--- config.mk ---
export PLATFORM = asap7
export DESIGN_NAME = map_port_arbiter
export DESIGN_NICKNAME = d
export VERILOG_FILES = /design/src/rtl/collision_pkg.sv /design/src/rtl/rr_pick.sv /design/src/rtl/map_port_arbiter.sv
export SDC_FILE = /design/constraint.sdc
export NUM_CORES = 1
export LEC_CHECK = 0
export BUFFER_PORTS_ARGS = -buffer_cell BUFx3_ASAP7_75t_R
export CORE_ASPECT_RATIO = 0.5
export CORE_UTILIZATION = 42
export CORNER = BC
export DETAILED_ROUTE_END_ITERATION = 7
export GPL_ROUTABILITY_DRIVEN = 0
export GPL_TIMING_DRIVEN = 0
export MAX_ROUTING_LAYER = M5
export PLACE_DENSITY = 0.72
export SETUP_SLACK_MARGIN = 2.0
export SLEW_MARGIN = 40
export SYNTH_ARGS = -nofsm -noshare
export SYNTH_HDL_FRONTEND = slang
export SYNTH_SLANG_ARGS = --single-unit
--- constraint.sdc ---
# times in ps, capacitances in fF
create_clock -name clk -period 270 [get_ports clk]
set_clock_uncertainty 15 [all_clocks]
set_input_delay 40.5 -clock clk [delete_from_list [all_inputs] [get_ports clk]]
set_output_delay 40.5 -clock clk [all_outputs]
set_load 2 [all_outputs]
--- src/rtl/collision_pkg.sv ---
// Shared constants, type codes and FSM encoding for the collision map-port arbiter.
package collision_pkg;

  localparam int N_REQ     = 3;
  localparam int MAX_BURST = 4;
  localparam int IDX_W     = 2;
  localparam int CNT_W     = 3;

  localparam logic [IDX_W-1:0] REQ_PLAYER = 2'd0;
  localparam logic [IDX_W-1:0] REQ_BLADE  = 2'd1;
  localparam logic [IDX_W-1:0] REQ_LIZARD = 2'd2;

  typedef enum logic [2:0] {
    BLK_EMPTY    = 3'd0,
    BLK_SOLID    = 3'd1,
    BLK_PLATFORM = 3'd2,
    BLK_PASSABLE = 3'd3,
    BLK_LIZARD   = 3'd4
  } blockT;

  typedef enum logic {
    IDLE  = 1'b0,
    OWNED = 1'b1
  } arbStateT;

  // Successor of a requester index, wrapping at n.
  function automatic logic [IDX_W-1:0] wrapInc(input logic [IDX_W-1:0] idx, input int n);
    if (int'(idx) >= n - 1) return '0;
    return idx + 1'b1;
  endfunction

endpackage

--- src/rtl/rr_pick.sv ---
// Combinational round-robin selector: first requester found searching upward from rrPtr.
module rr_pick
  import collision_pkg::*;
#(
  parameter int N = N_REQ
) (
  input  logic [N-1:0]     req,
  input  logic [IDX_W-1:0] rrPtr,
  output logic [N-1:0]     oneHot,
  output logic [IDX_W-1:0] idx
);

  localparam logic [IDX_W:0] NW = (IDX_W+1)'(N);

  logic [2*N-1:0] reqDbl;
  logic [N-1:0]   rotated;
  logic [IDX_W:0] sum;

  // Rotate so rrPtr sits at bit 0; scanning downward lets the lowest offset win.
  always_comb begin
    reqDbl  = {req, req};
    rotated = reqDbl[rrPtr +: N];
    sum     = '0;
    idx     = '0;
    for (int k = N - 1; k >= 0; k--) begin
      if (rotated[k]) begin
        sum = {1'b0, rrPtr} + (IDX_W+1)'(k);
        idx = (sum >= NW) ? IDX_W'(sum - NW) : IDX_W'(sum);
      end
    end
    oneHot = (|rotated) ? (N'(1) << idx) : '0;
  end

endmodule

--- src/rtl/map_port_arbiter.sv ---
// Shares one tile-map read port between the collision resolvers with bursts,
// forced release after MAX_BURST grants, and a one-cycle in-order response path.
module map_port_arbiter #(
  parameter int N_REQ     = collision_pkg::N_REQ,
  parameter int MAX_BURST = collision_pkg::MAX_BURST
) (
  input  logic                 clk,
  input  logic                 rst_n,
  input  logic [N_REQ-1:0]     req,
  input  logic [N_REQ-1:0]     last,
  input  logic [10*N_REQ-1:0]  req_x,
  input  logic [10*N_REQ-1:0]  req_y,
  output logic [N_REQ-1:0]     gnt,
  output logic                 map_en,
  output logic [9:0]           map_x,
  output logic [9:0]           map_y,
  input  logic [2:0]           map_type,
  output logic [N_REQ-1:0]     rsp_valid,
  output logic [2:0]           rsp_type,
  output logic                 busy
);

  localparam int IW = collision_pkg::IDX_W;
  localparam int CW = collision_pkg::CNT_W;
  localparam logic [CW-1:0] BURST_LIMIT = CW'(MAX_BURST);

  collision_pkg::arbStateT state, stateNext;
  logic [IW-1:0]    owner, ownerNext;
  logic [IW-1:0]    rrPtr, rrPtrNext;
  logic [CW-1:0]    burstCnt, burstCntNext;
  logic             tagValid;
  logic [IW-1:0]    tag;
  logic [N_REQ-1:0] pickGnt;
  logic [IW-1:0]    pickIdx;
  logic [N_REQ-1:0] gntInt;
  logic [IW-1:0]    grantIdx;

  rr_pick #(.N(N_REQ)) uPick (
    .req    (req),
    .rrPtr  (rrPtr),
    .oneHot (pickGnt),
    .idx    (pickIdx)
  );

  // IDLE grants from the round-robin picker in the same cycle; OWNED streams to the owner
  // and releases on last, on hitting the burst limit, or when the owner drops req.
  always_comb begin
    stateNext    = state;
    ownerNext    = owner;
    rrPtrNext    = rrPtr;
    burstCntNext = burstCnt;
    gntInt       = '0;
    grantIdx     = '0;
    case (state)
      collision_pkg::IDLE: begin
        if (|pickGnt) begin
          gntInt   = pickGnt;
          grantIdx = pickIdx;
          if (last[pickIdx] || BURST_LIMIT == CW'(1)) begin
            rrPtrNext = collision_pkg::wrapInc(pickIdx, N_REQ);
          end else begin
            stateNext    = collision_pkg::OWNED;
            ownerNext    = pickIdx;
            burstCntNext = CW'(1);
          end
        end
      end
      collision_pkg::OWNED: begin
        grantIdx = owner;
        if (req[owner]) begin
          gntInt[owner] = 1'b1;
          burstCntNext  = burstCnt + 1'b1;
          if (last[owner] || (burstCnt + 1'b1) == BURST_LIMIT) begin
            stateNext = collision_pkg::IDLE;
            rrPtrNext = collision_pkg::wrapInc(owner, N_REQ);
          end
        end else begin
          stateNext = collision_pkg::IDLE;
          rrPtrNext = collision_pkg::wrapInc(owner, N_REQ);
        end
      end
      default: stateNext = collision_pkg::IDLE;
    endcase
  end

  assign gnt       = rst_n ? gntInt : '0;
  assign map_en    = |gnt;
  assign map_x     = map_en ? req_x[grantIdx*10 +: 10] : '0;
  assign map_y     = map_en ? req_y[grantIdx*10 +: 10] : '0;
  assign rsp_valid = tagValid ? (N_REQ'(1) << tag) : '0;
  assign rsp_type  = tagValid ? map_type : '0;
  assign busy      = (state == collision_pkg::OWNED) || tagValid;

  // Reset drops any outstanding response tag along with arbitration state.
  always_ff @(posedge clk or negedge rst_n) begin
    if (!rst_n) begin
      state    <= collision_pkg::IDLE;
      owner    <= '0;
      rrPtr    <= '0;
      burstCnt <= '0;
      tagValid <= 1'b0;
      tag      <= '0;
    end else begin
      state    <= stateNext;
      owner    <= ownerNext;
      rrPtr    <= rrPtrNext;
      burstCnt <= burstCntNext;
      tagValid <= map_en;
      if (map_en) tag <= grantIdx;
    end
  end

endmodule
==> results.ini, run 1 <==
[timing]
period_needed_ps=302
setup_viol=21
setup_slack_ps=-32.5
rsz0062_at_grt=true
worst_pin_slew_ps=48.2
period_share_pct=112
fmax_mhz=3310
hold_viol_final=0
slew_headroom_pct=85.0
drv_slew=0

[outcome]
status=finished with violations
violations=negative setup slack

[setup_path]
slowest_stage=DFFASRHQNx1
worstPathArrival_ps=247
cp_max_fo=6
path_cells=BUFx6f > INVx2 > OR3x1 > AO222x2 > AO221x1 > OA21x2 > BUFx6f > AND2x4 > BUFx6f
crit_path_end_kind=output pin
crit_path_start_kind=flip-flop
cp.required_ps=215
cpPeakStageDelay_ps=43
cp_common_cell=BUFx6f
path_class=reg -> out

[placed_design]
dpl_cell_area_sq_um=34.1
port_buffers=99
dp_cells=349
pre_cts_slack_ps=-12.5
dp_hpwl_microns=547

[synthesis]
yosys.area.top_type_share_pct=17.5
yosysWarnings=1
ys_seq_elements=11
avgSynthCellArea_sq_um=0.118
yosysSeqAreaShare_pct=17.5
syn_area_sq_um=23.9
synth_most_common_cell=AND2x2
synthCells=202
synthTopCellsByCount=AND2x2, AND3x1, AO221x1
async_flop_share_pct=100
synth_ff_type=DFFASRHQNx1
synth_cell_type_count=31
yosysTopAreaCell=DFFASRHQNx1
synthTopCellsByArea=DFFASRHQNx1, AO221x1, AND2x2

[final_layout]
final_layout_size_suffix_gt1_share_pct=61.2
instances_no_fill=368
fin_area_sq_um=37.4
fin_nets=402
diodes=0
area_delta_synth_final_pct=56.6

[floorplan]
ios=102
core_area_sq_um=54.3
std_cell_rows=19
fp.dieH_microns=7.33
start_util_pct=43.9
die_area_sq_um=92.8
die_x_microns=12.7

[clock_network]
cts_tree=done
numCtsBuffers=3
clockBufferDepth=2
cts_max_level=1
clkTransAtPathRegs_ps=16
cts-root-buf=BUFx2
clock_latency_ps=30
clock_sinks=11

[worst_hold_path]
min_path_type=in -> async

[grt]
grt_pass1_wl_microns=1090
grt_max_degree=17
track_usage_pct=11.5
overflow=0
grt_pass1_vias=2476

[detailed_routing]
ant_nets=0
dr.pass1.iters=4
num_vias=2539
vias_per_cell=6.90
wl_microns=677
drc=0
drt_iter0_drc=82
post_drt_wl_per_cell_microns=1.84

[power_and_ir_drop]
power_density_nw_per_um2=30900
power_uw=1160
p_leak_uw=0.0261
ir_drop_mv=12.6

[flow_run]
cap_violations=0

flip-flops by register name, indices dropped and copies added, names as in the netlist:
| register | flops |
|---|---|
| burstCnt | 3 |
| owner | 2 |
| rrPtr | 2 |
| tag | 2 |
| state | 1 |
| tagValid | 1 |
per-stage QoR:
stage / util [%] / hold slack, ps / TNS (ps)
final: 68.8 / 3.61 / -657
after global routing: 68.8 / 4.08 / -799
after CTS: 68.1 / 4.56 / -696
after detailed placement: 62.7 / 27.0 / -211
after global placement: 62.7 / 26.9 / -200
after floorplan: - / 8.60 / 0
worst max-delay path: cells and delay by family, from the launching register on:
family	cells	cell delay [ps]
buffers and inverters	4	51
DFF	1	43
and+or+nand+nor	2	37
AOI/OAI and AO/OA	3	84
final cells by class:
class                   instances  area [sq um]
well taps                      38          1.11
plain buffers                  17          1.65
fillers                       288          16.9
tie cells                      11         0.481
inverters                      14         0.685
flip-flops and latches         11          4.17
repair buffers                114          11.4
multi-input cells             159          17.6
clock buffers                   4         0.292
where the power goes:
| group | leakage, uW | total, uW | switching (uW) | internal (uW) |
|---|---|---|---|---|
| Combinational | 0.0247 | 983 | 422 | 562 |
| Sequential | 0.00125 | 132 | 32.3 | 100 |
| Clock | 0.000174 | 39.9 | 20.2 | 19.6 |
| Total | 0.0261 | 1160 | 474 | 681 |
routing by layer:
layer | GRT usage (%) | share of wire, % | vias to the layer above | wire length [microns]
M1 | - | - | 983 | -
M2 | 18.9 | 37 | 1272 | 252
M3 | 17.4 | 44 | 201 | 296
M4 | 2.12 | 8.0 | 83 | 54
M5 | 5.07 | 11 | 0 | 73
M6 | - | 0 | 0 | 0
M7 | - | 0 | - | 0
cells by family after synthesis:
logic type	after synthesis	synth area share [%]
compound gates	58	31.5
buf+inv	31	8.86
flops	11	17.5
other cells	1	0.183
simple gates	101	41.9
cell usage in the layout, fill, tap and decap left out, types with 7 or more instances in the layout:
| cell | synthesis | final |
|---|---|---|
| BUFx3 | 3 | 95 |
| AND2x2 | 32 | 32 |
| BUFx6f | 2 | 28 |
| AND3x1 | 28 | 28 |
| AO221x1 | 23 | 23 |
| AND2x4 | 18 | 18 |
| DFFASRHQNx1 | 11 | 11 |
| TIEHIx1 | 1 | 11 |
| BUFx2 | 11 | 10 |
| INVx1 | 12 | 10 |
| AO21x1 | 9 | 7 |
| NAND2x1 | 7 | 7 |
timing repair:
action,CTS,global route
pin swaps,10,11
setup endpoints to repair,21,21
hold buffers,1,0
resized for setup,52,7
hold endpoints to repair,11,0
setup buffers,8,3
gates cloned,3,0
worst paths after layout:
kind | startpoint | end | slack, ps | depth (start not counted)
max | rrPtr[0] | map_y[4] | -32 | 9
min | rst_n | tagValid | 4 | 2
max reg2reg | state | tag[0] | 18 | 9
min reg2reg | tag[0] | tag[0] | 28 | 1
max in group asynchronous | rst_n | burstCnt[0] | 223 | 2
min in group clk | last[1] | owner[0] | 19 | 3
Note: power is estimated with default switching activity, not from simulation.
==> run 2, diff against run 1 <==
--- a/config.mk
+++ b/config.mk
@@ -6,14 +6,15 @@
 export NUM_CORES = 1
 export LEC_CHECK = 0
 export BUFFER_PORTS_ARGS = -buffer_cell BUFx3_ASAP7_75t_R
-export CORE_ASPECT_RATIO = 0.5
-export CORE_UTILIZATION = 42
+export CELL_PAD_IN_SITES_DETAIL_PLACEMENT = 0
+export CELL_PAD_IN_SITES_GLOBAL_PLACEMENT = 1
+export CORE_UTILIZATION = 34
 export CORNER = BC
 export DETAILED_ROUTE_END_ITERATION = 7
 export GPL_ROUTABILITY_DRIVEN = 0
 export GPL_TIMING_DRIVEN = 0
 export MAX_ROUTING_LAYER = M5
-export PLACE_DENSITY = 0.72
+export PLACE_DENSITY = 0.8
 export SETUP_SLACK_MARGIN = 2.0
 export SLEW_MARGIN = 40
 export SYNTH_ARGS = -nofsm -noshare
==> results.ini, run 2 (synthesis results as in run 1) <==
[clock_network]
cts_tree=done
clockBufferDepth=2  ; unchanged
clock_latency_ps=30  ; about the same
clock_sinks=11  ; unchanged
clkTransAtPathRegs_ps=17  ; about the same
cts_max_level=1  ; unchanged
cts-root-buf=BUFx2
numCtsBuffers=3  ; unchanged

[timing]
period_needed_ps=304  ; +1.07 ps
drv_slew=0  ; unchanged
period_share_pct=112  ; +0.39 points
hold_viol_final=0  ; unchanged
setup_slack_ps=-33.5  ; -1.07 ps
worst_pin_slew_ps=48.9  ; +0.770 ps
fmax_mhz=3290  ; -0.35%
slew_headroom_pct=84.7  ; -0.24 points
setup_viol=21  ; unchanged
rsz0062_at_grt=true
fin_setup_tns_ps=-651  ; +5.51 ps

[final_layout]
fin_nets=401  ; -0.25%
top_register=burstCnt
fin_area_sq_um=38.0  ; +1.7%
final_layout_size_suffix_gt1_share_pct=61.1  ; -0.12 points
final_cell_mix=BUFx3, AND2x2, AND3x1, BUFx6f, AO221x1
instances_no_fill=389  ; +5.7%
diodes=0  ; unchanged
layout_commonest_cell=BUFx3
largest_register_ff_count=3  ; unchanged
area_delta_synth_final_pct=59.3

[setup_path]
crit_path_start_kind=flip-flop
crit_path_start=rrPtr[1]
r2r_start=rrPtr[1]
path_class=reg -> out
reg2regPathDepth=9  ; unchanged
cp_max_fo=6  ; unchanged
worstPathArrival_ps=248  ; about the same
crit_path_end_kind=output pin
cp.required_ps=215  ; about the same

[detailed_routing]
wl_m2_microns=280  ; +11%
wl_m4_microns=85  ; +57%
ant_nets=0  ; unchanged
dr.pass1.iters=5  ; +1
num_vias=2493  ; -1.8%
wl_m3_microns=317  ; +7.1%
vias_per_cell=6.41  ; -7.1%
wl_microns=736  ; +8.7%
drc=0  ; unchanged
post_drt_wl_per_cell_microns=1.89  ; +2.8%
drt_iter0_drc=59  ; -28%

[grt]
grt_max_degree=17  ; unchanged
grt_pass1_wl_microns=1180  ; +8.4%
use_m2_pct=19.3  ; +0.43 points
grt_busiest_layer=M2
m4_usage_pct=2.38  ; +0.26 points
grt_pass1_vias=2384  ; -3.7%
track_usage_pct=10.8  ; -0.71 points
use_m3_pct=15.4  ; -2.0 points
overflow=0  ; unchanged

[outcome]
status=finished with violations
violations=negative setup slack

[floorplan]
std_cell_rows=30  ; +11
start_util_pct=35.4  ; -8.5 points
die_x_microns=10.4  ; -18%
die_area_sq_um=108  ; +16%
core_area_sq_um=67.4  ; +24%
ios=102  ; unchanged
fp.dieH_microns=10.4  ; +42%

[power_and_ir_drop]
p_leak_uw=0.0263  ; +0.76%
power_density_nw_per_um2=30600  ; -0.97%
ir_drop_mv=5.18  ; -59%
power_uw=1160  ; +0.73%

[placed_design]
dp_hpwl_microns=566  ; +3.5%
port_buffers=99  ; unchanged
dp_cells=371  ; +6.3%
pre_cts_slack_ps=-13.8  ; -1.31 ps
dpl_cell_area_sq_um=34.7  ; +1.9%

[worst_hold_path]
min_path_type=in -> async

[flow_run]
cap_violations=0  ; unchanged

==> run 2: area by class of cell <==
class                      count  area, sq um
buffer                        16         1.69
clock buffer                   4        0.292
fill                         365         29.4
inverter                      14        0.656
multi-input combinational    159         17.6
sequential                    11         4.17
tap                           60         1.75
tie                           11        0.481
timing repair buffer         114         11.3
==> run 2: per-stage QoR <==
| stage | hold WS (ps) | utilization, % |
|---|---|---|
| 2_1_floorplan | 8.60 | - |
| 3_3_place_gp | 25.3 | 51.5 |
| 3_5_place_dp | 26.0 | 51.5 |
| 4_1_cts | 4.19 | 56.1 |
| 5_1_grt | 4.14 | 56.4 |
| 6_report | 3.85 | 56.4 |
==> run 2: power by group <==
part           internal, uW  switching (uW)  leakage, uW
clock network          19.7            22.2     0.000174
registers               100            32.9      0.00125
logic                   563             426       0.0249
total                   682             482       0.0263
==> run 2: critical path: stages (launching register included) <==
cell and delay [ps]:
DFFASRHQNx1 47, BUFx3 18, OR3x1 21, AO222x2 33, AO221x1 23, OA21x2 27, BUFx6f 19, AND2x4 15
BUFx6f 11
==> run 2: layer usage <==
metal	vias to the layer above	part of all wire (%)
M5	0	7.2
M7	-	0
M4	62	12
M3	196	43
M1	981	-
M6	0	0
M2	1254	38
==> run 2: repair_timing <==
action / 4_1_cts / 5_1_grt
setup endpoints to repair: 21 / 21
hold buffers: 1 / 0
resized for setup: 60 / 3
endpoints found under the hold margin: 11 / 0
pin swaps: 13 / 3
gates cloned: 4 / 0
setup buffers: 8 / 2
==> run 2: worst paths after layout <==
path	endpoint	slack, ps
setup / recovery	map_y[5]	-34
hold / removal	burstCnt[0]	4
setup reg to reg	tag[0]	16
hold reg to reg	burstCnt[2]	28
max in group asynchronous	owner[0]	224
min in group clk	owner[0]	16
==> run 3, diff against run 2 <==
--- a/config.mk
+++ b/config.mk
@@ -6,15 +6,13 @@
 export NUM_CORES = 1
 export LEC_CHECK = 0
 export BUFFER_PORTS_ARGS = -buffer_cell BUFx3_ASAP7_75t_R
-export CELL_PAD_IN_SITES_DETAIL_PLACEMENT = 0
-export CELL_PAD_IN_SITES_GLOBAL_PLACEMENT = 1
-export CORE_UTILIZATION = 34
+export CORE_UTILIZATION = 42
 export CORNER = BC
 export DETAILED_ROUTE_END_ITERATION = 7
 export GPL_ROUTABILITY_DRIVEN = 0
 export GPL_TIMING_DRIVEN = 0
 export MAX_ROUTING_LAYER = M5
-export PLACE_DENSITY = 0.8
+export PLACE_DENSITY = 0.72
 export SETUP_SLACK_MARGIN = 2.0
 export SLEW_MARGIN = 40
 export SYNTH_ARGS = -nofsm -noshare
==> constraint.sdc (replaced) <==
# times in ps, capacitances in fF
create_clock -name clk -period 270 [get_ports clk]
set_clock_uncertainty 15 [all_clocks]
set_input_delay 40.5 -clock clk [delete_from_list [all_inputs] [get_ports clk]]
set_output_delay 40.5 -clock clk [all_outputs]
set_load 0.5 [all_outputs]
==> results.ini, run 3 (synthesis results as in run 1) <==
[placed_design]
dp_hpwl_microns=557  ; -1.5%
pre_cts_slack_ps=-9.91  ; +3.93 ps
port_buffers=99  ; unchanged

[clock_network]
clock_latency_ps=30  ; about the same
cts-root-buf=BUFx2
clkTransAtPathRegs_ps=16  ; about the same
cts_max_level=1  ; unchanged
clock_sinks=11  ; unchanged
cts_tree=done
clockBufferDepth=2  ; unchanged
numCtsBuffers=3  ; unchanged

[detailed_routing]
drt_iter0_drc=99  ; +68%
num_vias=2488  ; -0.20%
vias_per_cell=6.45  ; +0.58%
post_drt_wl_per_cell_microns=1.85  ; -2.1%
ant_nets=0  ; unchanged
dr.pass1.iters=3  ; -2
drc=0  ; unchanged
wl_microns=715  ; -2.9%

[timing]
fmax_mhz=3300  ; +0.22%
rsz0062_at_grt=true
setup_viol=21  ; unchanged
slew_headroom_pct=84.7  ; about the same
setup_slack_ps=-32.9  ; +0.663 ps
hold_viol_final=0  ; unchanged
period_share_pct=112  ; -0.25 points
worst_pin_slew_ps=48.9  ; -0.00348 ps
period_needed_ps=303  ; -0.663 ps
drv_slew=0  ; unchanged
whs_ps=4.60  ; +0.750 ps

[power_and_ir_drop]
power_uw=1100  ; -5.3%
swShare_pct=40.0  ; -1.4 points
seq_power_share_pct=12.1  ; +0.7 points
ir_drop_mv=5.38  ; +3.8%
p_leak_uw=0.0254  ; -3.3%
power_density_nw_per_um2=29600  ; -3.5%
pwr-share-clk_pct=3.7  ; about the same
combinationalPowerShare_pct=84.2  ; -0.8 points
p_sw_uw=441  ; -8.5%
p_int_uw=662  ; -3.0%

[floorplan]
std_cell_rows=27  ; -10%
fp.dieH_microns=9.54  ; -8.1%
die_x_microns=9.54  ; -8.1%
core_area_sq_um=54.7  ; -19%
start_util_pct=43.6  ; +8.2 points
ios=102  ; unchanged
die_area_sq_um=90.9  ; -16%

[grt]
use_m3_pct=18.8  ; +3.4 points
m4_usage_pct=3.31  ; +0.93 points
grt_busiest_layer=M2
overflow=0  ; unchanged
grt_pass1_vias=2362  ; -0.92%
use_m2_pct=20.9  ; +1.6 points
track_usage_pct=12.5  ; +1.7 points
grt_pass1_wl_microns=1120  ; -5.4%
grt_max_degree=17  ; unchanged

[setup_path]
r2r_start=state
crit_path_end_kind=output pin
crit_path_start_kind=flip-flop
worstPathArrival_ps=247  ; about the same
cp_max_fo=6  ; unchanged
r2r_slack_ps=18  ; +2 ps
reg2regPathDepth=9  ; unchanged
path_class=reg -> out
r2r_end=tag[0]
cp.required_ps=215  ; about the same

[final_layout]
final_layout_size_suffix_gt1_share_pct=61.4  ; +0.35 points
fin_nets=404  ; +0.75%
final_cell_mix=BUFx3, AND2x2, AND3x1, AO221x1, AND2x4
top_register=burstCnt
layout_commonest_cell=BUFx3
area_delta_synth_final_pct=56.4
largest_register_ff_count=3  ; unchanged
diodes=0  ; unchanged

[flow_run]
cap_violations=0  ; unchanged

[outcome]
status=finished with violations
violations=negative setup slack

[worst_hold_path]
min_path_type=in -> async

## run 3: changes by cell type in the layout (fill, tap and decap cells not counted)
cell	delta
BUFx6f	-15
BUFx3	+19
BUFx2	-3
BUFx4f	+2
## run 3: worst max-delay path by stage
stage / from / slack (ps) / cells past startpoint / end
2_1_floorplan: rrPtr[1] / 14 / 7 / map_x[2]
3_3_place_gp: rrPtr[1] / -10 / 8 / map_x[1]
3_5_place_dp: rrPtr[1] / -10 / 8 / map_x[1]
4_1_cts: state / -32 / 8 / map_y[7]
5_1_grt: state / -38 / 9 / map_y[7]
6_report: state / -33 / 8 / map_y[7]
## run 3: worst max-delay path, stage by stage (launching register included)
cell and delay, ps:
DFFASRHQNx1 43, BUFx6f 17, OA211x2 27, AO222x2 31, AO221x1 24, OA21x2 27
BUFx6f 18, AND2x4 14, BUFx3 11
## run 3: timing repair
action,in CTS,in global routing
pin swaps,15,3
setup buffers,10,3
resized for setup,32,3
hold endpoints to repair,11,0
endpoints found under the setup margin,21,21
gates cloned,4,0
hold buffers,1,0
## run 3: layout make-up
cell class                      instances  area [sq um]
Inverter                               14         0.656
Tie cell                               11         0.481
Fill cell                             319          17.4
Multi-Input combinational cell        159          17.6
Sequential cell                        11          4.17
Tap cell                               54          1.57
Buffer                                 16          1.78
Clock buffer                            4         0.292
Timing Repair Buffer                  117          10.7
## run 3: power by group through the flow
stage	registers (uW)	clock network (uW)	logic [uW]
after floorplan	130	0	627
after global placement	133	0	803
after detailed placement	133	0	806
after CTS	132	41.3	924
after global routing	136	43.3	968
final	133	41.1	929
## run 3: per-layer routing
| metal | vias up | routed length (microns) |
|---|---|---|
| M3 | 154 | 313 |
| M2 | 1291 | 258 |
| M5 | 0 | 61 |
| M1 | 987 | - |
| M4 | 56 | 82 |
| M7 | - | 0 |
| M6 | 0 | 0 |
## run 3: metrics by stage
| stage | util, % | setup TNS, ps | instances | area [sq um] |
|---|---|---|---|---|
| final | 68.2 | -650 | 386 | 37.3 |
| after global routing | 68.2 | -750 | 386 | 37.3 |
| after CTS | 67.8 | -617 | 384 | 37.1 |
| after detailed placement | 63.1 | -153 | 365 | 34.5 |
| after global placement | 63.1 | -153 | 365 | 34.5 |
| after floorplan | - | 0 | 212 | 24.3 |
